The PDK used here is IHP SG13G2 with a modified .lib file: the timing, capacitance and power values were changed, while the .lef, .gds and wire RC files are unchanged. All results below are for the modified .lib, and differ from what the original PDK gives.

[src/rtl/pipe_addsub_pkg.sv]
// Shared definitions for the pipelined adder/subtractor: opcodes and
// parameter helpers used by the top level at elaboration time.
package pipe_addsub_pkg;

   localparam logic OP_ADD = 1'b0;
   localparam logic OP_SUB = 1'b1;

   function automatic int chunk_width(input int width, input int stages);
      return width / stages;
   endfunction

   // Legal configurations: 1..width stages, width an exact multiple of stages.
   function automatic bit params_ok(input int width, input int stages);
      return (stages >= 1) && (stages <= width) && ((width % stages) == 0);
   endfunction

endpackage

[src/rtl/addsub_chunk.sv]
// One carry-chain chunk: CW-bit ripple of full adders. Overflow is taken
// from the carries into and out of the top bit of the chunk.
module addsub_chunk #(
   parameter int CW = 4
) (
   input  logic [CW-1:0] x_i,
   input  logic [CW-1:0] y_i,
   input  logic          cin_i,
   output logic [CW-1:0] sum_o,
   output logic          cout_o,
   output logic          ovf_o
);

   logic [CW:0] carry;

   assign carry[0] = cin_i;

   for (genvar i = 0; i < CW; i++) begin : g_fa
      assign sum_o[i]     = x_i[i] ^ y_i[i] ^ carry[i];
      assign carry[i+1]   = (x_i[i] & y_i[i]) | (carry[i] & (x_i[i] ^ y_i[i]));
   end

   assign cout_o = carry[CW];
   assign ovf_o  = carry[CW] ^ carry[CW-1];

endmodule

[src/rtl/pipe_addsub.sv]
// Pipelined adder/subtractor: the WIDTH-bit carry chain is cut into STAGES
// chunks with a register after each, under a global-stall valid/ready scheme.
module pipe_addsub
   import pipe_addsub_pkg::*;
#(
   parameter int WIDTH  = 16,
   parameter int STAGES = 4
) (
   input  logic             clk_i,
   input  logic             rst_i,
   input  logic             valid_i,
   output logic             ready_o,
   input  logic [WIDTH-1:0] dinx_i,
   input  logic [WIDTH-1:0] diny_i,
   input  logic             sub_i,
   output logic             valid_o,
   input  logic             ready_i,
   output logic [WIDTH-1:0] sum_o,
   output logic             cout_o,
   output logic             ovf_o
);

   localparam int CW = chunk_width(WIDTH, STAGES);

   if (!params_ok(WIDTH, STAGES)) begin : g_param_check
      $error("pipe_addsub: WIDTH must be a multiple of STAGES and STAGES in 1..WIDTH");
   end

   logic adv;

   assign adv     = ready_i || !valid_o;
   assign ready_o = adv;

   // Iteration k computes chunk k. Each stage register only keeps the operand
   // bits still to be processed plus the sum chunks already produced.
   for (genvar k = 0; k < STAGES; k++) begin : g_st
      localparam int REM = WIDTH - k * CW;

      logic [REM-1:0]      x_in;
      logic [REM-1:0]      y_in;
      logic                c_in;
      logic                v_in;
      logic [CW-1:0]       s_chk;
      logic                c_chk;
      logic                ovf_chk;

      if (k == 0) begin : g_src
         logic [CW-1:0] sum_d;

         assign x_in  = dinx_i;
         assign y_in  = (sub_i == OP_ADD) ? diny_i : ~diny_i;
         assign c_in  = (sub_i == OP_SUB);
         assign v_in  = valid_i;
         assign sum_d = s_chk;
      end else begin : g_src
         logic [(k+1)*CW-1:0] sum_d;

         assign x_in  = g_st[k-1].g_reg.x_q;
         assign y_in  = g_st[k-1].g_reg.y_q;
         assign c_in  = g_st[k-1].g_reg.c_q;
         assign v_in  = g_st[k-1].g_reg.v_q;
         assign sum_d = {s_chk, g_st[k-1].g_reg.s_q};
      end

      addsub_chunk #(
         .CW (CW)
      ) u_chunk (
         .x_i    (x_in[CW-1:0]),
         .y_i    (y_in[CW-1:0]),
         .cin_i  (c_in),
         .sum_o  (s_chk),
         .cout_o (c_chk),
         .ovf_o  (ovf_chk)
      );

      if (k < STAGES - 1) begin : g_reg
         logic [REM-CW-1:0]   x_q;
         logic [REM-CW-1:0]   y_q;
         logic [(k+1)*CW-1:0] s_q;
         logic                c_q;
         logic                v_q;
         logic                ovf_unused;

         // Only the final chunk's overflow is meaningful.
         assign ovf_unused = ovf_chk;

         always_ff @(posedge clk_i) begin
            if (rst_i) begin
               x_q <= '0;
               y_q <= '0;
               s_q <= '0;
               c_q <= 1'b0;
               v_q <= 1'b0;
            end else if (adv) begin
               x_q <= x_in[REM-1:CW];
               y_q <= y_in[REM-1:CW];
               s_q <= g_src.sum_d;
               c_q <= c_chk;
               v_q <= v_in;
            end
         end
      end else begin : g_out
         logic [WIDTH-1:0] sum_q;
         logic             cout_q;
         logic             ovf_q;
         logic             valid_q;

         always_ff @(posedge clk_i) begin
            if (rst_i) begin
               sum_q   <= '0;
               cout_q  <= 1'b0;
               ovf_q   <= 1'b0;
               valid_q <= 1'b0;
            end else if (adv) begin
               sum_q   <= g_src.sum_d;
               cout_q  <= c_chk;
               ovf_q   <= ovf_chk;
               valid_q <= v_in;
            end
         end
      end
   end

   assign valid_o = g_st[STAGES-1].g_out.valid_q;
   assign sum_o   = g_st[STAGES-1].g_out.sum_q;
   assign cout_o  = g_st[STAGES-1].g_out.cout_q;
   assign ovf_o   = g_st[STAGES-1].g_out.ovf_q;

endmodule

[config.mk]
export PLATFORM = ihp-sg13g2
export DESIGN_NAME = pipe_addsub
export DESIGN_NICKNAME = d
export VERILOG_FILES = /design/src/rtl/pipe_addsub_pkg.sv /design/src/rtl/addsub_chunk.sv /design/src/rtl/pipe_addsub.sv
export SDC_FILE = /design/constraint.sdc
export NUM_CORES = 1
export LEC_CHECK = 0
export BUFFER_PORTS_ARGS = -buffer_cell sg13g2_buf_4
export CORE_UTILIZATION = 45
export DETAILED_ROUTE_END_ITERATION = 8
export GPL_TIMING_DRIVEN = 0
export LIB_FILES = /design/modified/sg13g2_stdcell_typ_1p20V_25C.lib
export PLACE_DENSITY = 0.66
export SETUP_SLACK_MARGIN = 0.4
export SYNTH_ARGS = -nofsm -noshare
export SYNTH_HDL_FRONTEND = slang
export SYNTH_SLANG_ARGS = --single-unit
[constraint.sdc]
create_clock -name clk_i -period 2.1 [get_ports clk_i]
set_input_delay 0.42 -clock clk_i [delete_from_list [all_inputs] [get_ports clk_i]]
set_output_delay 0.42 -clock clk_i [all_outputs]
set_load 0.03 [all_outputs]
[ihp-sg13g2_excerpts/config.mk]
# From ihp-sg13g2/config.mk (excerpt)
# The design's config.mk overrides what is set with ?=.
export DONT_USE_CELLS += \
sg13g2_lgcp_1 \
sg13g2_sighold \
sg13g2_slgcp_1 \
sg13g2_dfrbp_2
export IO_PLACER_V ?= Metal2
export IO_PLACER_H ?= Metal3
export CORE_MARGIN ?= 17.5
export PLACE_DENSITY ?= 0.65
export MIN_ROUTING_LAYER    ?= Metal2
export MAX_ROUTING_LAYER    ?= Metal5
[ihp-sg13g2_excerpts/tech.lef]
# From ihp-sg13g2/lef/sg13g2_tech.lef (excerpt)
LAYER Metal2
  TYPE ROUTING ;
  DIRECTION VERTICAL ;
  PITCH 0.48 ;
  WIDTH 0.20 ;
END Metal2
LAYER Metal3
  TYPE ROUTING ;
  DIRECTION HORIZONTAL ;
  PITCH 0.42 ;
  WIDTH 0.20 ;
END Metal3
LAYER Metal4
  TYPE ROUTING ;
  DIRECTION VERTICAL ;
  PITCH 0.48 ;
  WIDTH 0.20 ;
END Metal4
LAYER Metal5
  TYPE ROUTING ;
  DIRECTION HORIZONTAL ;
  PITCH 0.42 ;
  WIDTH 0.20 ;
END Metal5
# From ihp-sg13g2/lef/sg13g2_stdcell.lef (excerpt)
SITE CoreSite
  CLASS CORE ;
  SIZE 0.48 BY 3.78 ;
END CoreSite
[ihp-sg13g2_excerpts/setRC.tcl]
# From ihp-sg13g2/setRC.tcl (excerpt)
# kohm/um and pF/um, for estimates until the routed wires are extracted.
set_layer_rc -layer Metal2 -resistance 2.53519E-03 -capacitance 1.69121E-04
set_layer_rc -layer Metal3 -resistance 1.54329E-03 -capacitance 1.82832E-04
set_layer_rc -layer Metal4 -resistance 6.31424E-04 -capacitance 1.66454E-04
set_layer_rc -layer Metal5 -resistance 6.84051E-04 -capacitance 8.57431E-05
set_wire_rc -signal -resistance 2.07259E-03 -capacitance 1.73072E-04
set_wire_rc -clock -resistance 2.48603E-03 -capacitance 1.44812E-04
[ihp-sg13g2_excerpts/modified/cells.lib]
/* modified .lib: these are not the original PDK's values */
/* An excerpt, not the whole library; the values are the modified ones that the flow read. Cells:
   for some kinds of gate, the type with the most total area after synthesis of the first run. It
   also covers part of the worst setup path after synthesis of the first run. Some of that path's
   arcs have their delay table, with only the index points near the path's slews and loads. The
   other tables are samples, cut to their first index points. Other cells, attributes and tables are
   omitted. */
/* /design/modified/sg13g2_stdcell_typ_1p20V_25C.lib (modified) */
library (sg13g2_stdcell_typ_1p20V_25C) {
  delay_model : table_lookup;
  capacitive_load_unit (1,pf);
  leakage_power_unit : "1pW";
  time_unit : "1ns";
  voltage_unit : "1V";
  nom_voltage : 1.2;
  power_lut_template (POWER_7x7ds1) {
    variable_1 : input_transition_time;
    variable_2 : total_output_net_capacitance;
  }
  lu_table_template (TIMING_DELAY_7x7ds1) {
    variable_1 : input_net_transition;
    variable_2 : total_output_net_capacitance;
  }
  power_lut_template (passive_POWER_7x1ds1) {
    variable_1 : input_transition_time;
  }
  cell (sg13g2_a21oi_1) {
    area : 9.072;
    cell_leakage_power : 177.439;
    pin (Y) {
      direction : "output";
      function : "!((A1*A2)+B1)";
      timing () {
        related_pin : "A1";
        timing_sense : negative_unate;
        timing_type : combinational;
        cell_rise (TIMING_DELAY_7x7ds1) {
          index_1 ("0.0186, 0.0966");
          index_2 ("0.001, 0.0234");
          values ( \
            "0.059576, 0.226953", \
            "0.0922627, 0.268176" \
          );
        }
      }
      internal_power () {
        related_pin : "B1";
        rise_power (POWER_7x7ds1) {
          index_1 ("0.0186, 0.0966, 0.174");
          index_2 ("0.001, 0.0234");
          values ( \
            "0.00291031, 0.00349098", \
            "0.00283317, 0.00316801", \
            "0.00303302, 0.00306867" \
          );
        }
      }
    }
    pin (A1) {
      direction : "input";
      capacitance : 0.00256183;
      rise_capacitance : 0.00253803;
      fall_capacitance : 0.00258563;
    }
    pin (A2) {
      direction : "input";
      capacitance : 0.00259207;
      rise_capacitance : 0.00263145;
      fall_capacitance : 0.00255269;
    }
    pin (B1) {
      direction : "input";
      capacitance : 0.00244655;
      rise_capacitance : 0.00250648;
      fall_capacitance : 0.00238662;
    }
  }
  cell (sg13g2_and3_1) {
    area : 12.7008;
    cell_leakage_power : 227.326;
    pin (X) {
      direction : "output";
      function : "(A*B*C)";
    }
    pin (A) {
      direction : "input";
      capacitance : 0.00220608;
      rise_capacitance : 0.00219988;
      fall_capacitance : 0.00221226;
    }
    pin (B) {
      direction : "input";
      capacitance : 0.00218754;
      rise_capacitance : 0.00222418;
      fall_capacitance : 0.00215089;
    }
    pin (C) {
      direction : "input";
      capacitance : 0.00219456;
      rise_capacitance : 0.00224165;
      fall_capacitance : 0.00214746;
    }
  }
  cell (sg13g2_and4_1) {
    area : 14.5152;
    pin (X) {
      direction : "output";
      function : "(A*B*C*D)";
      timing () {
        related_pin : "C";
        timing_sense : positive_unate;
        timing_type : combinational;
        cell_rise (TIMING_DELAY_7x7ds1) {
          index_1 ("0.0186, 0.0966");
          index_2 ("0.001, 0.0234");
          values ( \
            "0.210299, 0.339283", \
            "0.254177, 0.383608" \
          );
        }
      }
    }
    pin (A) {
      direction : "input";
      capacitance : 0.0020617;
      rise_capacitance : 0.00205007;
      fall_capacitance : 0.00207333;
    }
    pin (B) {
      direction : "input";
      capacitance : 0.00217134;
      rise_capacitance : 0.00220133;
      fall_capacitance : 0.00214134;
    }
    pin (C) {
      direction : "input";
      capacitance : 0.00216734;
      rise_capacitance : 0.00220542;
      fall_capacitance : 0.00212925;
    }
    pin (D) {
      direction : "input";
      capacitance : 0.00217426;
      rise_capacitance : 0.00222056;
      fall_capacitance : 0.00212795;
    }
  }
  cell (sg13g2_buf_1) {
    area : 7.2576;
    cell_leakage_power : 223.944;
    pin (X) {
      direction : "output";
      function : "A";
    }
    pin (A) {
      direction : "input";
      capacitance : 0.00271607;
      rise_capacitance : 0.00275128;
      fall_capacitance : 0.00268086;
    }
  }
  cell (sg13g2_buf_2) {
    area : 9.072;
    pin (X) {
      direction : "output";
      function : "A";
      timing () {
        related_pin : "A";
        timing_sense : positive_unate;
        timing_type : combinational;
        cell_fall (TIMING_DELAY_7x7ds1) {
          index_1 ("0.0186, 0.0966, 0.174");
          index_2 ("0.001, 0.0468");
          values ( \
            "0.0592163, 0.118891", \
            "0.0944088, 0.155345", \
            "0.117547, 0.18033" \
          );
        }
      }
    }
    pin (A) {
      direction : "input";
      capacitance : 0.00314311;
      rise_capacitance : 0.0031956;
      fall_capacitance : 0.00309062;
    }
  }
  cell (sg13g2_dfrbpq_1) {
    area : 48.9888;
    cell_leakage_power : 964.875;
    pin (Q) {
      direction : "output";
      function : "IQ";
      timing () {
        related_pin : "CLK";
        timing_sense : non_unate;
        timing_type : rising_edge;
        cell_rise (TIMING_DELAY_7x7ds1) {
          index_1 ("0.0186, 0.0966");
          index_2 ("0.001, 0.0234, 0.039");
          values ( \
            "0.211021, 0.299101, 0.357577", \
            "0.261742, 0.350598, 0.409231" \
          );
        }
      }
    }
    pin (CLK) {
      direction : "input";
      capacitance : 0.00254811;
      rise_capacitance : 0.0027318;
      fall_capacitance : 0.00233379;
      internal_power () {
        rise_power (passive_POWER_7x1ds1) {
          index_1 ("0.0186, 0.0966, 0.174");
          values ( \
            "0.0125934, 0.012153, 0.0121831" \
          );
        }
      }
    }
    pin (D) {
      direction : "input";
      capacitance : 0.00130605;
      rise_capacitance : 0.00129677;
      fall_capacitance : 0.00131534;
    }
    pin (RESET_B) {
      direction : "input";
      capacitance : 0.00467973;
      rise_capacitance : 0.00468886;
      fall_capacitance : 0.00467211;
    }
    ff (IQ,IQN) {
      clear : "RESET_B'";
      clocked_on : "CLK";
      next_state : "D";
    }
  }
  cell (sg13g2_inv_1) {
    area : 5.4432;
    cell_leakage_power : 61.1131;
    pin (Y) {
      direction : "output";
      function : "!(A)";
      timing () {
        related_pin : "A";
        timing_sense : negative_unate;
        timing_type : combinational;
        cell_rise (TIMING_DELAY_7x7ds1) {
          index_1 ("0.0186, 0.0966");
          index_2 ("0.001, 0.0234, 0.039");
          values ( \
            "0.0310527, 0.128194, 0.193487", \
            "0.0601484, 0.192342, 0.260236" \
          );
        }
      }
    }
    pin (A) {
      direction : "input";
      capacitance : 0.00298215;
      rise_capacitance : 0.00303597;
      fall_capacitance : 0.00292834;
    }
  }
  cell (sg13g2_mux2_1) {
    area : 18.144;
    cell_leakage_power : 394.142;
    pin (X) {
      direction : "output";
      function : "(!S*A0)+(S*A1)";
      timing () {
        related_pin : "A0";
        timing_sense : positive_unate;
        timing_type : combinational;
        cell_rise (TIMING_DELAY_7x7ds1) {
          index_1 ("0.0186, 0.0966");
          index_2 ("0.001, 0.0234");
          values ( \
            "0.0738744, 0.139909", \
            "0.107082, 0.173428" \
          );
        }
      }
    }
    pin (A0) {
      direction : "input";
      capacitance : 0.00230786;
      rise_capacitance : 0.0023431;
      fall_capacitance : 0.00227261;
    }
    pin (A1) {
      direction : "input";
      capacitance : 0.00239423;
      rise_capacitance : 0.00242933;
      fall_capacitance : 0.00235913;
    }
    pin (S) {
      direction : "input";
      capacitance : 0.00419176;
      rise_capacitance : 0.00423017;
      fall_capacitance : 0.00415334;
    }
  }
  cell (sg13g2_nand2_1) {
    area : 7.2576;
    cell_leakage_power : 87.7452;
    pin (Y) {
      direction : "output";
      function : "!(A*B)";
      internal_power () {
        related_pin : "B";
        rise_power (POWER_7x7ds1) {
          index_1 ("0.0186, 0.0966, 0.174");
          index_2 ("0.001, 0.0234, 0.039");
          values ( \
            "0.00274295, 0.00295042, 0.00291571", \
            "0.00252844, 0.002759, 0.00276631", \
            "0.00269203, 0.00267228, 0.00272446" \
          );
        }
      }
    }
    pin (A) {
      direction : "input";
      capacitance : 0.00274163;
      rise_capacitance : 0.00278126;
      fall_capacitance : 0.00270201;
    }
    pin (B) {
      direction : "input";
      capacitance : 0.00282921;
      rise_capacitance : 0.00294123;
      fall_capacitance : 0.00271719;
    }
  }
  cell (sg13g2_nand3_1) {
    area : 9.072;
    pin (Y) {
      direction : "output";
      function : "!(A*B*C)";
      timing () {
        related_pin : "B";
        timing_sense : negative_unate;
        timing_type : combinational;
        cell_rise (TIMING_DELAY_7x7ds1) {
          index_1 ("0.0186, 0.0966, 0.174");
          index_2 ("0.001, 0.0234");
          values ( \
            "0.0431243, 0.135919", \
            "0.0832886, 0.199178", \
            "0.10531, 0.250251" \
          );
        }
      }
    }
    pin (A) {
      direction : "input";
      capacitance : 0.00273578;
      rise_capacitance : 0.00276995;
      fall_capacitance : 0.00270161;
    }
    pin (B) {
      direction : "input";
      capacitance : 0.00285902;
      rise_capacitance : 0.00295916;
      fall_capacitance : 0.00275887;
    }
    pin (C) {
      direction : "input";
      capacitance : 0.00283021;
      rise_capacitance : 0.00294524;
      fall_capacitance : 0.00271519;
    }
  }
  cell (sg13g2_nor2_1) {
    area : 7.2576;
    cell_leakage_power : 155.896;
    pin (Y) {
      direction : "output";
      function : "!(A+B)";
    }
    pin (A) {
      direction : "input";
      capacitance : 0.00297987;
      rise_capacitance : 0.00295194;
      fall_capacitance : 0.0030078;
    }
    pin (B) {
      direction : "input";
      capacitance : 0.00286068;
      rise_capacitance : 0.00293291;
      fall_capacitance : 0.00278843;
    }
  }
  cell (sg13g2_nor3_2) {
    area : 16.3296;
    pin (Y) {
      direction : "output";
      function : "!(A+B+C)";
      timing () {
        related_pin : "B";
        timing_sense : negative_unate;
        timing_type : combinational;
        cell_fall (TIMING_DELAY_7x7ds1) {
          index_1 ("0.0186, 0.0966");
          index_2 ("0.001, 0.0468, 0.078");
          values ( \
            "0.0395142, 0.120137, 0.172918", \
            "0.080579, 0.191382, 0.247907" \
          );
        }
      }
    }
    pin (A) {
      direction : "input";
      capacitance : 0.0056445;
      rise_capacitance : 0.00558003;
      fall_capacitance : 0.00570896;
    }
    pin (B) {
      direction : "input";
      capacitance : 0.00563676;
      rise_capacitance : 0.00563515;
      fall_capacitance : 0.00563837;
    }
    pin (C) {
      direction : "input";
      capacitance : 0.00546041;
      rise_capacitance : 0.00562829;
      fall_capacitance : 0.00529253;
    }
  }
  cell (sg13g2_o21ai_1) {
    area : 9.072;
    cell_leakage_power : 159.566;
    pin (Y) {
      direction : "output";
      function : "!((A1+A2)*B1)";
      timing () {
        related_pin : "A1";
        timing_sense : negative_unate;
        timing_type : combinational;
        cell_fall (TIMING_DELAY_7x7ds1) {
          index_1 ("0.0186, 0.0966");
          index_2 ("0.001, 0.0234");
          values ( \
            "0.0722946, 0.220559", \
            "0.114211, 0.275426" \
          );
        }
      }
    }
    pin (A1) {
      direction : "input";
      capacitance : 0.00262981;
      rise_capacitance : 0.00270206;
      fall_capacitance : 0.00255756;
    }
    pin (A2) {
      direction : "input";
      capacitance : 0.00260567;
      rise_capacitance : 0.00275148;
      fall_capacitance : 0.00245985;
    }
    pin (B1) {
      direction : "input";
      capacitance : 0.00250351;
      rise_capacitance : 0.0025737;
      fall_capacitance : 0.00243332;
    }
  }
  cell (sg13g2_or2_1) {
    area : 9.072;
    cell_leakage_power : 130.98;
    pin (X) {
      direction : "output";
      function : "(A+B)";
      timing () {
        related_pin : "A";
        timing_sense : positive_unate;
        timing_type : combinational;
        cell_rise (TIMING_DELAY_7x7ds1) {
          index_1 ("0.0186, 0.0966");
          index_2 ("0.001, 0.0234, 0.039");
          values ( \
            "0.057494, 0.124788, 0.169089", \
            "0.095401, 0.163229, 0.207584" \
          );
        }
      }
    }
    pin (A) {
      direction : "input";
      capacitance : 0.00232062;
      rise_capacitance : 0.00231174;
      fall_capacitance : 0.0023295;
    }
    pin (B) {
      direction : "input";
      capacitance : 0.00215929;
      rise_capacitance : 0.00220802;
      fall_capacitance : 0.00211055;
    }
  }
  cell (sg13g2_tiehi) {
    area : 7.2576;
    cell_leakage_power : 73.1633;
    pin (L_HI) {
      direction : "output";
      function : "1";
    }
  }
  cell (sg13g2_xor2_1) {
    area : 14.5152;
    cell_leakage_power : 242.11;
    pin (X) {
      direction : "output";
      function : "(A^B)";
      timing () {
        related_pin : "A";
        timing_sense : non_unate;
        timing_type : combinational;
        cell_rise (TIMING_DELAY_7x7ds1) {
          index_1 ("0.0186, 0.0966");
          index_2 ("0.001, 0.0234, 0.039");
          values ( \
            "0.0587262, 0.190667, 0.281033", \
            "0.0873396, 0.223767, 0.314427" \
          );
        }
      }
    }
    pin (A) {
      direction : "input";
      capacitance : 0.00689432;
      rise_capacitance : 0.00697638;
      fall_capacitance : 0.00681226;
    }
    pin (B) {
      direction : "input";
      capacitance : 0.00616273;
      rise_capacitance : 0.00626012;
      fall_capacitance : 0.00606534;
    }
  }
}
The following results are with the modified .lib, not the original.
# After elaboration in Yosys (flattened, before gate mapping)
# Cells that the tools add are included.
[totals]
mem_count = 0
output_inout_bits = 20
ramBits = 0
latchBits = 0
inputBits = 37
ff_bits = 97
romBits = 0
wordCells = 104
[op_classes]
div_mod_pow = 0
eq_ne = 0
n_mux = 1
n_bitwise = 82
mul = 0
reduce_logical = 2
shift = 0
order_cmp = 0
n_addsub = 0
[op_table]
columns = ["operator", "count"]
rows = [
  ["$xor A1 B1 Y1", 33],
  ["$and A1 B1 Y1", 32],
  ["$mux W16", 1],
  ["$not A16 Y16", 1],
  ["$or A1 B1 Y1", 16],
  ["$logic_not A1 Y1", 1],
  ["$logic_or A1 B1 Y1", 1],
]

# Depth between registers and ports, before layout
# Gate-level depths: netlist of the first run.
[logic_depth]
ltp_word = 11
ltp_mapped = 7
depth_no_buf = 6

# By module
# Synthesis of the first run repeated with hierarchy kept, for this count alone.
[hier_totals]
cells_unflattened = 528
area_unflattened_um2 = 8658.3
[modules_own_cells]
columns = ["module", "area_each_um2", "seq_area_each_um2", "cells_each", "instances"]
rows = [
  ["pipe_addsub", 7511.6, 4751.9, 428, 1],
  ["addsub_chunk", 286.7, 0.0, 25, 4],
]

# Least setup slack after synthesis of the first run
# Ideal clock, no wire load.
[synth_timing]
path_type = "input to register"
startpoint = "input port sub_i"
endpoint = "register g_st[0].g_reg.s_q[3]"
setup_time_ns = 0.184
path_stages = 7
required_ns = 1.916
setup_slack_ns = 0.457
t_arrival_ns = 1.459
path_buffers = 1
cell_sequence = "nor2b_1 o21ai_1 buf_2 nand3_1 and4_2 and4_1 nor3_2"
[synth_via]
elab_chain_len = 9
elab_cells_between_ends = 15
cone_classes = "1 x mux; 14 x bitwise"
[synth_rtl]
columns = ["element", "line_no", "rtl"]
rows = [
  ["from (decl)", "pipe_addsub.sv:15", "input logic sub_i,"],
  ["$mux W16", "pipe_addsub.sv:51", "assign y_in = (sub_i == OP_ADD) ? diny_i : ~diny_i;"],
  ["$xor A1 B1 Y1", "addsub_chunk.sv:20", "assign carry[i+1] = (x_i[i] & y_i[i]) | (carry[i] & (x_i[i] ^ y_i[i]));"],
  ["$and A1 B1 Y1", "addsub_chunk.sv:20", ""],
  ["$or A1 B1 Y1", "addsub_chunk.sv:20", ""],
  ["$and A1 B1 Y1", "addsub_chunk.sv:20", ""],
  ["$or A1 B1 Y1", "addsub_chunk.sv:20", ""],
  ["$and A1 B1 Y1", "addsub_chunk.sv:20", ""],
  ["$or A1 B1 Y1", "addsub_chunk.sv:20", ""],
  ["$xor A1 B1 Y1 (*)", "addsub_chunk.sv:19", "assign sum_o[i] = x_i[i] ^ y_i[i] ^ carry[i];"],
  ["to (signal assigned)", "pipe_addsub.sv:97", "s_q <= g_src.sum_d;"],
  ["to (decl)", "pipe_addsub.sv:79", "logic [(k+1)*CW-1:0] s_q;"],
]
# Every way passes the cells marked *; elsewhere a longest branch is shown, timed or not.
# A chain may end at the register's enable or synchronous reset.

# Worst setup path after layout of the first run
[layout_timing]
startpoint = "register g_st[3].g_out.valid_q, in the netlist valid_o"
endpoint = "output port ready_o"
[layout_via]
elab_chain_len = 2
[layout_rtl]
columns = ["element", "line_no", "rtl"]
rows = [
  ["from (decl)", "pipe_addsub.sv:106", "logic valid_q;"],
  ["from (signal assigned)", "pipe_addsub.sv:118", "valid_q <= v_in;"],
  ["$logic_not A1 Y1", "pipe_addsub.sv:31", "assign adv = ready_i || !valid_o;"],
  ["$logic_or A1 B1 Y1", "pipe_addsub.sv:31", ""],
  ["to (decl)", "pipe_addsub.sv:12", "output logic ready_o,"],
]
# No other way between the ends.

# Use of the excerpt's cells after synthesis of the first run
[synth_cells_by_type]
columns = ["cell", "count", "total_area_um2"]
rows = [
  ["dfrbpq_1", 97, 4751.9],
  ["nand2_1", 145, 1052.4],
  ["a21oi_1", 79, 716.7],
  ["xor2_1", 23, 333.8],
  ["nor2_1", 45, 326.6],
  ["buf_1", 34, 246.8],
  ["o21ai_1", 19, 172.4],
  ["nand3_1", 7, 63.5],
  ["and3_1", 4, 50.8],
  ["nor3_2", 3, 49.0],
  ["inv_1", 8, 43.5],
  ["or2_1", 3, 27.2],
  ["mux2_1", 1, 18.1],
  ["and4_1", 1, 14.5],
  ["buf_2", 1, 9.1],
  ["tiehi", 1, 7.3],
  ["types not in the excerpt (15)", 64, 723.9],
  ["total", 535, 8607.5],
]

# Cell delays on the worst setup path before layout of the first run
# Ideal clock, no wire load.
[synth_launch]
path_type = "input to register"
port_arrival_ns = 0.4200
[synth_arcs]
columns = ["cell", "arc", "edges", "input_transition_ns", "load_pF", "arc_delay_ns", "out_arrival_ns"]
rows = [
  ["nor2b_1", "B_N to Y", "rise to rise", 0.0000, 0.0027, 0.1123, 0.5323],
  ["o21ai_1", "A1 to Y", "rise to fall", 0.0629, 0.0031, 0.1106, 0.6429],
  ["buf_2", "A to X", "fall to fall", 0.0670, 0.0160, 0.1008, 0.7437],
  ["nand3_1", "B to Y", "fall to rise", 0.0376, 0.0022, 0.0582, 0.8020],
  ["and4_2", "D to X", "rise to rise", 0.0753, 0.0078, 0.3153, 1.1173],
  ["and4_1", "C to X", "rise to rise", 0.0799, 0.0056, 0.2715, 1.3888],
  ["nor3_2", "B to Y", "rise to fall", 0.0763, 0.0013, 0.0706, 1.4594],
]
[synth_capture]
t_arrival_ns = 1.4594
required_ns = 1.9160
setup_slack_ns = 0.4566

The following results are with the modified .lib, not the original.
==> results.yml, run 1 <==
outcome:
  status: "finished, violations left"
  violations: "max-fanout violations"
global_route:
  grt_pass1_wl_um: 27200
  grt_pass1_vias: 4299
  grt_usage_pct: 8.01
  antenna_found_initial: 0
  grt_overflow: 0
  grt_max_degree: 17
sta:
  holdWs_ns: 0.271
  timing.fmax_mhz: 610
  setup-violations-final: 0
  rsz0062_at_grt: "true"
  relSlewSlack_pct: 89.1
  fin_crit_ns: 1.64
  timing.final.max_slew_violations: 0
  drv_fanout: 1
  period_share_pct: 78.1
  clock_skew_ns: 0.00415
  hold_viol_final: 0
  tightest_slew_ns: 0.272
  fin_setup_tns_ns: 0
floorplanning:
  fp.dieW_um: 173
  initial_utilization_pct: 45.9
  die-area_um2: 30000
  rows: 36
  core_um2: 18700
  ioPinCount: 57
  tap_cells: 0
  die_h_um: 173
worst_setup_path:
  timing.critical_path.buf_inv: 6
  crit_top_cell: "buf_16"
  crit_fanout: 3
  crit_required_ns: 1.68
  cp-end-kind: "output pin"
  slowest_delay_ns: 0.25
  cp.arrival_ns: 1.22
  crit_type: "register to output pin"
  startpoint_type: "register"
  critical_path.cell_chain: "nor2b_2, buf_2, inv_4, buf_8, buf_16, buf_16, buf_16"
  ff2ff_path_depth: 7
  slowest_stage: "dfrbpq_1"
  timing.reg2reg.setup_slack_ns: 0.52
  cp_top_family: "buffers and inverters"
  regToRegEndpoint: "g_st[2].g_reg.s_q[11]"
  reg2reg_from: "g_st[1].g_reg.c_q"
routing:
  drt-total-wl_um: 17100
  dr_total_vias: 4004
  drc_errors: 0
  wl_per_cell_um: 22.5
  viasPerCell: 5.26
  ant_nets: 0
  first_pass_iters: 4
  initialDrtViolationCount: 162
logic_synthesis:
  synth_cell_types: 31
  netlist.top_cell.by_area: "dfrbpq_1"
  ys_ff_latch: 97
  ys.flop_type: "dfrbpq_1"
  synth_top_area_share_pct: 55.2
  netlist_area_um2: 8610
  ys_seq_area_share_pct: 55.2
  yosysWarnings: 1
  synth_cells: 535
  synth_area_per_cell_um2: 16.1
  synthTopCellsByArea: "dfrbpq_1 55%, nand2_1 12%, a21oi_1 8.3%"
clock_tree:
  clock_path_buffers: 2
  cts_made_buffers: 17
  cts.sink_count: 97
  path_clk_slew_ns: 0.04
  holdBufCountCts: 0
  cts_tree: "built"
  clk_latency_ns: 0.36
  cts-root-buf: "buf_4"
  htreeDepth: 4
final_layout:
  nFillCells: 1042
  diodes: 0
  layout-drive-gt1-share_pct: 13.3
  final_nets: 785
  area_growth_pct: 28.9
power_and_ir_drop:
  power.internal_mw: 4.28
  power.density_nw_per_um2: 448
  clockPowerShare_pct: 31.5
  vdd_ir_drop_max_mv: 7.43
  power_frac_comb_pct: 7.5
  swShare_pct: 13.9
  leakage_nw: 742
  p_sw_uw: 689
  power.share.sequential_pct: 61.0
worst_hold_path:
  hold_class: "input port to register"
  worstHoldStart: "dinx_i[12]"
  hold-path-cell-count: 3
  min_to: "g_st[0].g_reg.x_q[8]"
place:
  hpwl_um: 13500
  gp_congestion: 0.513
  io_buffers: 55
job:
  cap_violations: 0
## cell usage after synthesis, types with 2 or more instances
master / count
nand2_1: 145
dfrbpq_1: 97
a21oi_1: 79
nor2_1: 45
buf_1: 34
nor3_1: 25
xor2_1: 23
o21ai_1: 19
xnor2_1: 16
inv_1: 8
nand3_1: 7
and2_1: 4
and3_1: 4
a21oi_2: 3
nor2b_1: 3
nor3_2: 3
or2_1: 3
a21o_1: 2
nand2b_1: 2
nand4_1: 2
## timing repair
action | in CTS | in global routing
setup endpoints to repair | 22 | 54
setup buffers | 2 | 8
pin swaps | 0 | 3
resized for setup | 9 | 19
## routing by layer
| metal | vias to the layer above | wire, um | GRT usage [%] | part of all wire (%) |
|---|---|---|---|---|
| Metal1 | 2170 | - | - | - |
| Metal2 | 1782 | 9340 | 20.7 | 55 |
| Metal3 | 52 | 7370 | 12.0 | 43 |
| Metal4 | 0 | 414 | 0.360 | 2.4 |
| Metal5 | - | 0 | 0 | 0 |
## power by group through the flow
stage	sequential, mW	clock [mW]	combinational (mW)
2_1_floorplan	3.06	0	0.207
3_3_place_gp	3.06	0	0.338
3_5_place_dp	3.06	0	0.357
4_1_cts	3.03	1.59	0.360
5_1_grt	3.04	1.68	0.409
6_report	3.03	1.56	0.373
## placed cells by master (no fill, tap or decap), types with 2 or more instances in the layout
cell | synthesis | layout
buf_16 | 0 | 3
nor2b_1 | 3 | 2
dfrbpq_1 | 97 | 97
a21o_1 | 2 | 2
nor2_1 | 45 | 45
buf_2 | 1 | 10
and3_1 | 4 | 4
o21ai_1 | 19 | 19
nand4_1 | 2 | 2
a21oi_1 | 79 | 79
buf_8 | 0 | 17
nor3_1 | 25 | 22
tiehi | 1 | 97
xnor2_1 | 16 | 16
xor2_1 | 23 | 23
buf_4 | 0 | 57
a21oi_2 | 3 | 3
and2_1 | 4 | 4
or2_1 | 3 | 3
nand2b_1 | 2 | 2
inv_1 | 8 | 8
nand3_1 | 7 | 7
nand2_1 | 145 | 145
buf_1 | 34 | 78
nor3_2 | 3 | 6
## worst reg2reg max path: stages, from the launching register on
cell      delay [ns]
dfrbpq_1        0.29
o21ai_1         0.22
nand3_1         0.21
o21ai_1         0.12
buf_2           0.12
a21oi_2         0.10
nor3_1          0.23
nor3_2          0.12
## flip-flops by register name (all words and copies together) (netlist names)
register	cells
ovf_o	1
valid_o	1
g_st.g_reg.x_q	24
g_st.g_reg.y_q	24
g_st.g_reg.s_q	24
g_st.g_reg.v_q	3
cout_o	1
g_st.g_reg.c_q	3
sum_o	16
## logic make-up after synthesis
logic type | synth area share, %
flip-flops | 55.2
AO/OA/AOI/OAI | 11.5
AND/OR/NAND/NOR | 22.9
multiplexers | 0.211
buffers and inverters | 3.56
XOR/XNOR | 6.58
other | 0.0843
## per-stage QoR
stage                     util, %  power, mW  worst slack (ns)  cell area [um^2]  cells
after global routing         59.2       5.13             0.376             11100    761
after detailed placement     55.2       3.42             0.130             10300    719
after global placement       53.9       3.40             0.201             10100    686
after CTS                    58.0       4.98             0.343             10900    753
after floorplan                 -       3.27             0.457              9300    631
final                        59.2       4.97             0.461             11100    761
## how the worst max path moves through the flow
stage | startpoint | endpoint | slack (ns) | cells after the start
4_1_cts | valid_o | ready_o | 0.34 | 7
3_5_place_dp | ready_i | g_st[0].g_reg.s_q[1] | 0.13 | 10
3_3_place_gp | ready_i | ready_o | 0.20 | 7
2_1_floorplan | sub_i | g_st[0].g_reg.s_q[3] | 0.46 | 7
5_1_grt | valid_o | ready_o | 0.38 | 7
6_report | valid_o | ready_o | 0.46 | 7
## layout make-up
| class | count | area, um^2 | area share [%] |
|---|---|---|---|
| buffer | 35 | 312 | 2.81 |
| clock buffer | 32 | 501 | 4.51 |
| inverter | 9 | 54.4 | 0.490 |
| multi-input combinational | 393 | 3570 | 32.1 |
| sequential | 97 | 4750 | 42.8 |
| tie | 97 | 704 | 6.34 |
| timing repair buffer | 98 | 1210 | 10.9 |
Power figures use the tool's default switching activity.
==> inputs of run 2 (changes only) <==
--- a/config.mk
+++ b/config.mk
@@ -10,7 +10,7 @@
 export DETAILED_ROUTE_END_ITERATION = 8
 export GPL_TIMING_DRIVEN = 0
 export LIB_FILES = /design/modified/sg13g2_stdcell_typ_1p20V_25C.lib
-export PLACE_DENSITY = 0.66
+export PLACE_DENSITY = 0.68
 export SETUP_SLACK_MARGIN = 0.4
 export SYNTH_ARGS = -nofsm -noshare
 export SYNTH_HDL_FRONTEND = slang
==> constraint.sdc (replaced) <==
create_clock -name clk_i -period 1.5 [get_ports clk_i]
set_input_delay 0.3 -clock clk_i [delete_from_list [all_inputs] [get_ports clk_i]]
set_output_delay 0.3 -clock clk_i [all_outputs]
set_load 0.03 [all_outputs]
The following results are with the modified .lib, not the original.
==> run 2 against run 1 <==
Critical endpoint unchanged; final cell count grew 6.2%; sequential share of layout area shrank 9.3 points; count of clock-buffer cells in the layout is the same; the flow finishes with violations (max-fanout violations, negative setup slack); total power grew 46%.
==> results.yml, run 2 (synthesis results as in run 1) <==
sta:
  fin_setup_tns_ns: -0.138
  period_share_pct: 104
  rsz0062_at_grt: "true"
  timing.fmax_mhz: 643
  setup-violations-final: 4
  hold_viol_final: 0
  tightest_slew_ns: 0.264
  timing.final.max_slew_violations: 0
  clock_skew_ns: 0.00394
  fin_crit_ns: 1.55
  drv_fanout: 1
  relSlewSlack_pct: 89.5
  fin_ws_ns: -0.0549
power_and_ir_drop:
  power.density_nw_per_um2: 507
  vdd_ir_drop_max_mv: 8.11
  leakage_nw: 667
  total_power_mw: 7.24
global_route:
  grt_max_degree: 17
  grt_usage_pct: 8.73
  grt_overflow: 0
  grt_pass1_wl_um: 29700
  antenna_found_initial: 0
  grt_pass1_vias: 4370
worst_setup_path:
  timing.critical_path.buf_inv: 6
  cp-end-kind: "output pin"
  ff2ff_path_depth: 12
  startpoint_type: "register"
  crit_fanout: 2
  cp_top_family: "buffers and inverters"
  crit_required_ns: 1.20
  cp.arrival_ns: 1.25
  critical_path.cell_chain: "nor2b_2, buf_8, inv_16, buf_16, buf_16, buf_16, buf_16"
  slowest_stage: "dfrbpq_2"
  crit_type: "register to output pin"
  crit_top_cell: "buf_16"
  path_depth: 7
  slowest_delay_ns: 0.25
clock_tree:
  htreeDepth: 4
  cts-root-buf: "buf_4"
  cts_tree: "built"
  clock_path_buffers: 2
  path_clk_slew_ns: 0.04
  cts.sink_count: 97
  cts_made_buffers: 17
  holdBufCountCts: 0
  clk_latency_ns: 0.36
place:
  io_buffers: 55
  dp_cells: 719
  hpwl_um: 13600
  gp_congestion: 0.485
routing:
  drt-total-wl_um: 20000
  wl_per_cell_um: 24.8
  initialDrtViolationCount: 186
  wl_metal4_um: 389
  wl_metal2_um: 11600
  drc_errors: 0
  ant_nets: 0
  wl_metal3_um: 8060
  viasPerCell: 5.29
  dr_total_vias: 4275
  first_pass_iters: 4
worst_hold_path:
  hold-path-cell-count: 3
  hold_class: "input port to register"
floorplanning:
  die_h_um: 173
  fp.dieW_um: 173
  tap_cells: 0
  die-area_um2: 30000
  initial_utilization_pct: 45.9
  ioPinCount: 57
  core_um2: 18700
  rows: 36
job:
  cap_violations: 0
final_layout:
  layout-drive-gt1-share_pct: 50.7
  diodes: 0
  final_nets: 832
  largestRegisters: "g_st.g_reg.s_q (24), g_st.g_reg.x_q (24), g_st.g_reg.y_q (24)"
  nFillCells: 740
  layout_common_cells: "117 x nand2_2, 97 x tiehi, 74 x dfrbpq_1"
  stdcell_count: 808
  area_growth_pct: 66.1
  final_common_cell: "nand2_2"
outcome:
  status: "finished, violations left"
  violations: "max-fanout violations, negative setup slack"
-- run 2: cell count changes in the layout (fill, tap and decap cells not counted), sizes merged --
cell | before | now
buf | 165 | 212
-- run 2: final cells by class --
cell class | instances | area, um^2 | area share, %
sequential | 97 | 4790 | 33.5
multi-input combinational | 393 | 4580 | 32.0
timing repair buffer | 145 | 2630 | 18.4
clock buffer | 32 | 501 | 3.50
inverter | 9 | 78.0 | 0.546
tie | 97 | 704 | 4.92
buffer | 35 | 1010 | 7.07
-- run 2: per-stage QoR --
stage / cell area, um^2 / util [%] / worst slack, ns / hold WS, ns
finish: 14300 / 76.3 / -0.0549 / 0.148
global route: 14300 / 76.3 / -0.187 / 0.116
CTS: 12600 / 67.3 / -0.0708 / 0.129
detailed placement: 11200 / 59.8 / -0.616 / 0.392
global placement: 11000 / 58.6 / -0.153 / 0.389
floorplan: 10200 / - / 0.0173 / 0.376
-- run 2: final timing paths --
path / slack (ns) / startpoint / to
hold / removal: 0.15 / dinx_i[4] / g_st[0].g_reg.x_q[0]
hold reg to reg: 0.41 / g_st[0].g_reg.y_q[7] / g_st[1].g_reg.y_q[3]
setup reg to reg: -0.05 / g_st[2].g_reg.x_q[0] / sum_o[13]
setup / recovery: -0.05 / valid_o / ready_o
-- run 2: power breakdown --
part | switching [mW] | total [mW] | internal, mW
registers | 0.0800 | 4.27 | 4.19
clock network | 0.699 | 2.21 | 1.51
logic | 0.299 | 0.762 | 0.462
-- run 2: metal layers --
| metal | GRT usage, % | vias up | share of wire, % |
|---|---|---|---|
| Metal2 | 23.5 | 1927 | 58 |
| Metal4 | 0 | 0 | 1.9 |
| Metal1 | - | 2276 | - |
| Metal5 | 0 | - | 0 |
| Metal3 | 12.7 | 72 | 40 |
-- run 2: worst min-delay path: stages --
cell     delay, ns
buf_4         0.06
nand2_2       0.04
a21oi_2       0.06
-- run 2: repair_timing --
action | in CTS | in global routing
setup buffers | 36 | 21
setup endpoints to repair | 100 | 112
gates resized for setup | 110 | 213
pin swaps | 43 | 101
==> inputs of run 3 (changes only) <==
==> constraint.sdc (replaced) <==
create_clock -name clk_i -period 1.32 [get_ports clk_i]
set_input_delay 0.264 -clock clk_i [delete_from_list [all_inputs] [get_ports clk_i]]
set_output_delay 0.264 -clock clk_i [all_outputs]
set_load 0.03 [all_outputs]
The following results are with the modified .lib, not the original.
==> run 3 against run 2 <==
The run still ends with max-fanout violations, negative setup slack unresolved; sequential cell count unchanged; first-iteration DRC count down 2.2%; die area unchanged; setup slack worse by 0.21 ns; register-to-register slack worse by 0.21 ns; core utilization up 1.7 points; routed wire length up 3.5%; critical path type is now register to register.
==> results.yml, run 3 (synthesis results as in run 1) <==
clock_tree:
  cts.sink_count: 97
  cts-root-buf: "buf_4"
  cts_made_buffers: 17
  clk_latency_ns: 0.36
  holdBufCountCts: 0
  path_clk_slew_ns: 0.04
  cts_tree: "built"
  clock_path_buffers: 2
  htreeDepth: 4
place:
  gp_congestion: 0.483
  hpwl_um: 13800
  io_buffers: 55
worst_setup_path:
  timing.reg2reg.setup_slack_ns: -0.27
  crit_fanout: 2
  reg2reg_from: "g_st[0].g_reg.c_q"
  crit_type: "register to register"
  ff2ff_path_depth: 12
  cp.arrival_ns: 1.75
  cp-end-kind: "register"
  crit_end: "g_st[1].g_reg.s_q[5]"
  startpoint: "g_st[0].g_reg.c_q"
  startpoint_type: "register"
  crit_required_ns: 1.49
  regToRegEndpoint: "g_st[1].g_reg.s_q[5]"
global_route:
  antenna_found_initial: 0
  grt_overflow: 0
  grt_usage_pct: 8.77
  grt_max_degree: 17
  grt_pass1_wl_um: 30000
  grt_pass1_vias: 4515
routing:
  initialDrtViolationCount: 182
  drc_errors: 0
  wl_per_cell_um: 25.0
  dr_total_vias: 4410
  wl_metal2_um: 12000
  wl_metal4_um: 370
  ant_nets: 0
  drt-total-wl_um: 20700
  viasPerCell: 5.31
  wl_metal3_um: 8310
  first_pass_iters: 5
sta:
  drv_fanout: 1
  rsz0062_at_grt: "true"
  hold_viol_final: 0
  tightest_slew_ns: 0.270
  setup-violations-final: 95
  timing.final.max_slew_violations: 0
  clock_skew_ns: 0.00576
  relSlewSlack_pct: 89.2
  fin_ws_ns: -0.266
  timing.fmax_mhz: 630
  fin_setup_tns_ns: -10.27
  fin_crit_ns: 1.59
  period_share_pct: 120
floorplanning:
  tap_cells: 0
  core_um2: 18700
  die_h_um: 173
  fp.dieW_um: 173
  ioPinCount: 57
  initial_utilization_pct: 45.9
  die-area_um2: 30000
  rows: 36
power_and_ir_drop:
  power.density_nw_per_um2: 566
  leakage_nw: 661
  vdd_ir_drop_max_mv: 7.31
  total_power_mw: 8.28
final_layout:
  multiInputGateArea_um2: 4630
  seq_area_um2: 4800
  layout_common_cells: "125 x nand2_2, 97 x tiehi, 82 x buf_1"
  largestRegisters: "g_st.g_reg.s_q (24), g_st.g_reg.x_q (24), g_st.g_reg.y_q (24)"
  final_nets: 854
  area_growth_pct: 69.9
  diodes: 0
  layout-drive-gt1-share_pct: 52.0
  final_common_cell: "nand2_2"
  nFillCells: 721
outcome:
  violations: "max-fanout violations, negative setup slack"
  status: "finished, violations left"
worst_hold_path:
  hold_class: "input port to register"
job:
  cap_violations: 0
## run 3: how the worst min path moves through the flow
stage	from	endpoint	slack (ns)	depth (start not counted)
floorplan	g_st[0].g_reg.s_q[3]	g_st[1].g_reg.s_q[3]	0.38	2
CTS	dinx_i[12]	g_st[0].g_reg.x_q[8]	0.11	3
finish	valid_i	g_st[0].g_reg.v_q	0.12	3
global route	dinx_i[13]	g_st[0].g_reg.x_q[9]	0.1	3
global placement	g_st[0].g_reg.v_q	g_st[1].g_reg.v_q	0.39	2
detailed placement	g_st[0].g_reg.y_q[10]	g_st[1].g_reg.y_q[6]	0.39	2
## run 3: layer usage
| metal | part of all wire, % | GRT usage (%) |
|---|---|---|
| Metal2 | 58 | 23.0 |
| Metal3 | 40 | 13.3 |
| Metal4 | 1.8 | 0 |
| Metal5 | 0 | 0 |
## run 3: stage by stage
stage	hold slack, ns	instances	instance area [um^2]	worst slack, ns	utilization (%)
after floorplan	0.378	631	10300	-0.127	-
after global placement	0.388	686	11100	-0.305	59.4
after detailed placement	0.393	719	11400	-0.710	60.7
after CTS	0.107	796	13000	-0.238	69.2
after global routing	0.0978	830	14600	-0.426	78.0
final	0.123	830	14600	-0.266	78.0
## run 3: worst max-delay path: stages (launching register included)
cell,delay (ns)
dfrbpq_2,0.26
o21ai_1,0.20
buf_1,0.11
buf_1,0.06
buf_1,0.06
buf_2,0.07
buf_2,0.07
buf_2,0.07
buf_2,0.07
nand2_2,0.08
xnor2_1,0.14
nor2_2,0.09
nor3_2,0.13
## run 3: timing repair
action,4_1_cts,5_1_grt
setup endpoints to repair,117,117
gates resized for setup,129,197
hold endpoints to repair,0,0
setup buffers,45,34
pin swaps,30,114
## run 3: area by class of cell
| type | instances | share of cell area [%] |
|---|---|---|
| clock buffer | 32 | 3.42 |
| timing repair buffer | 167 | 19.9 |
| buffer | 35 | 7.03 |
| multi-input combinational | 393 | 31.6 |
| inverter | 9 | 0.422 |
| tie | 97 | 4.81 |
| sequential | 97 | 32.8 |
## run 3: power by group
part | internal [mW] | switching (mW)
Combinational | 0.564 | 0.347
Sequential | 4.77 | 0.0974
Clock | 1.72 | 0.785
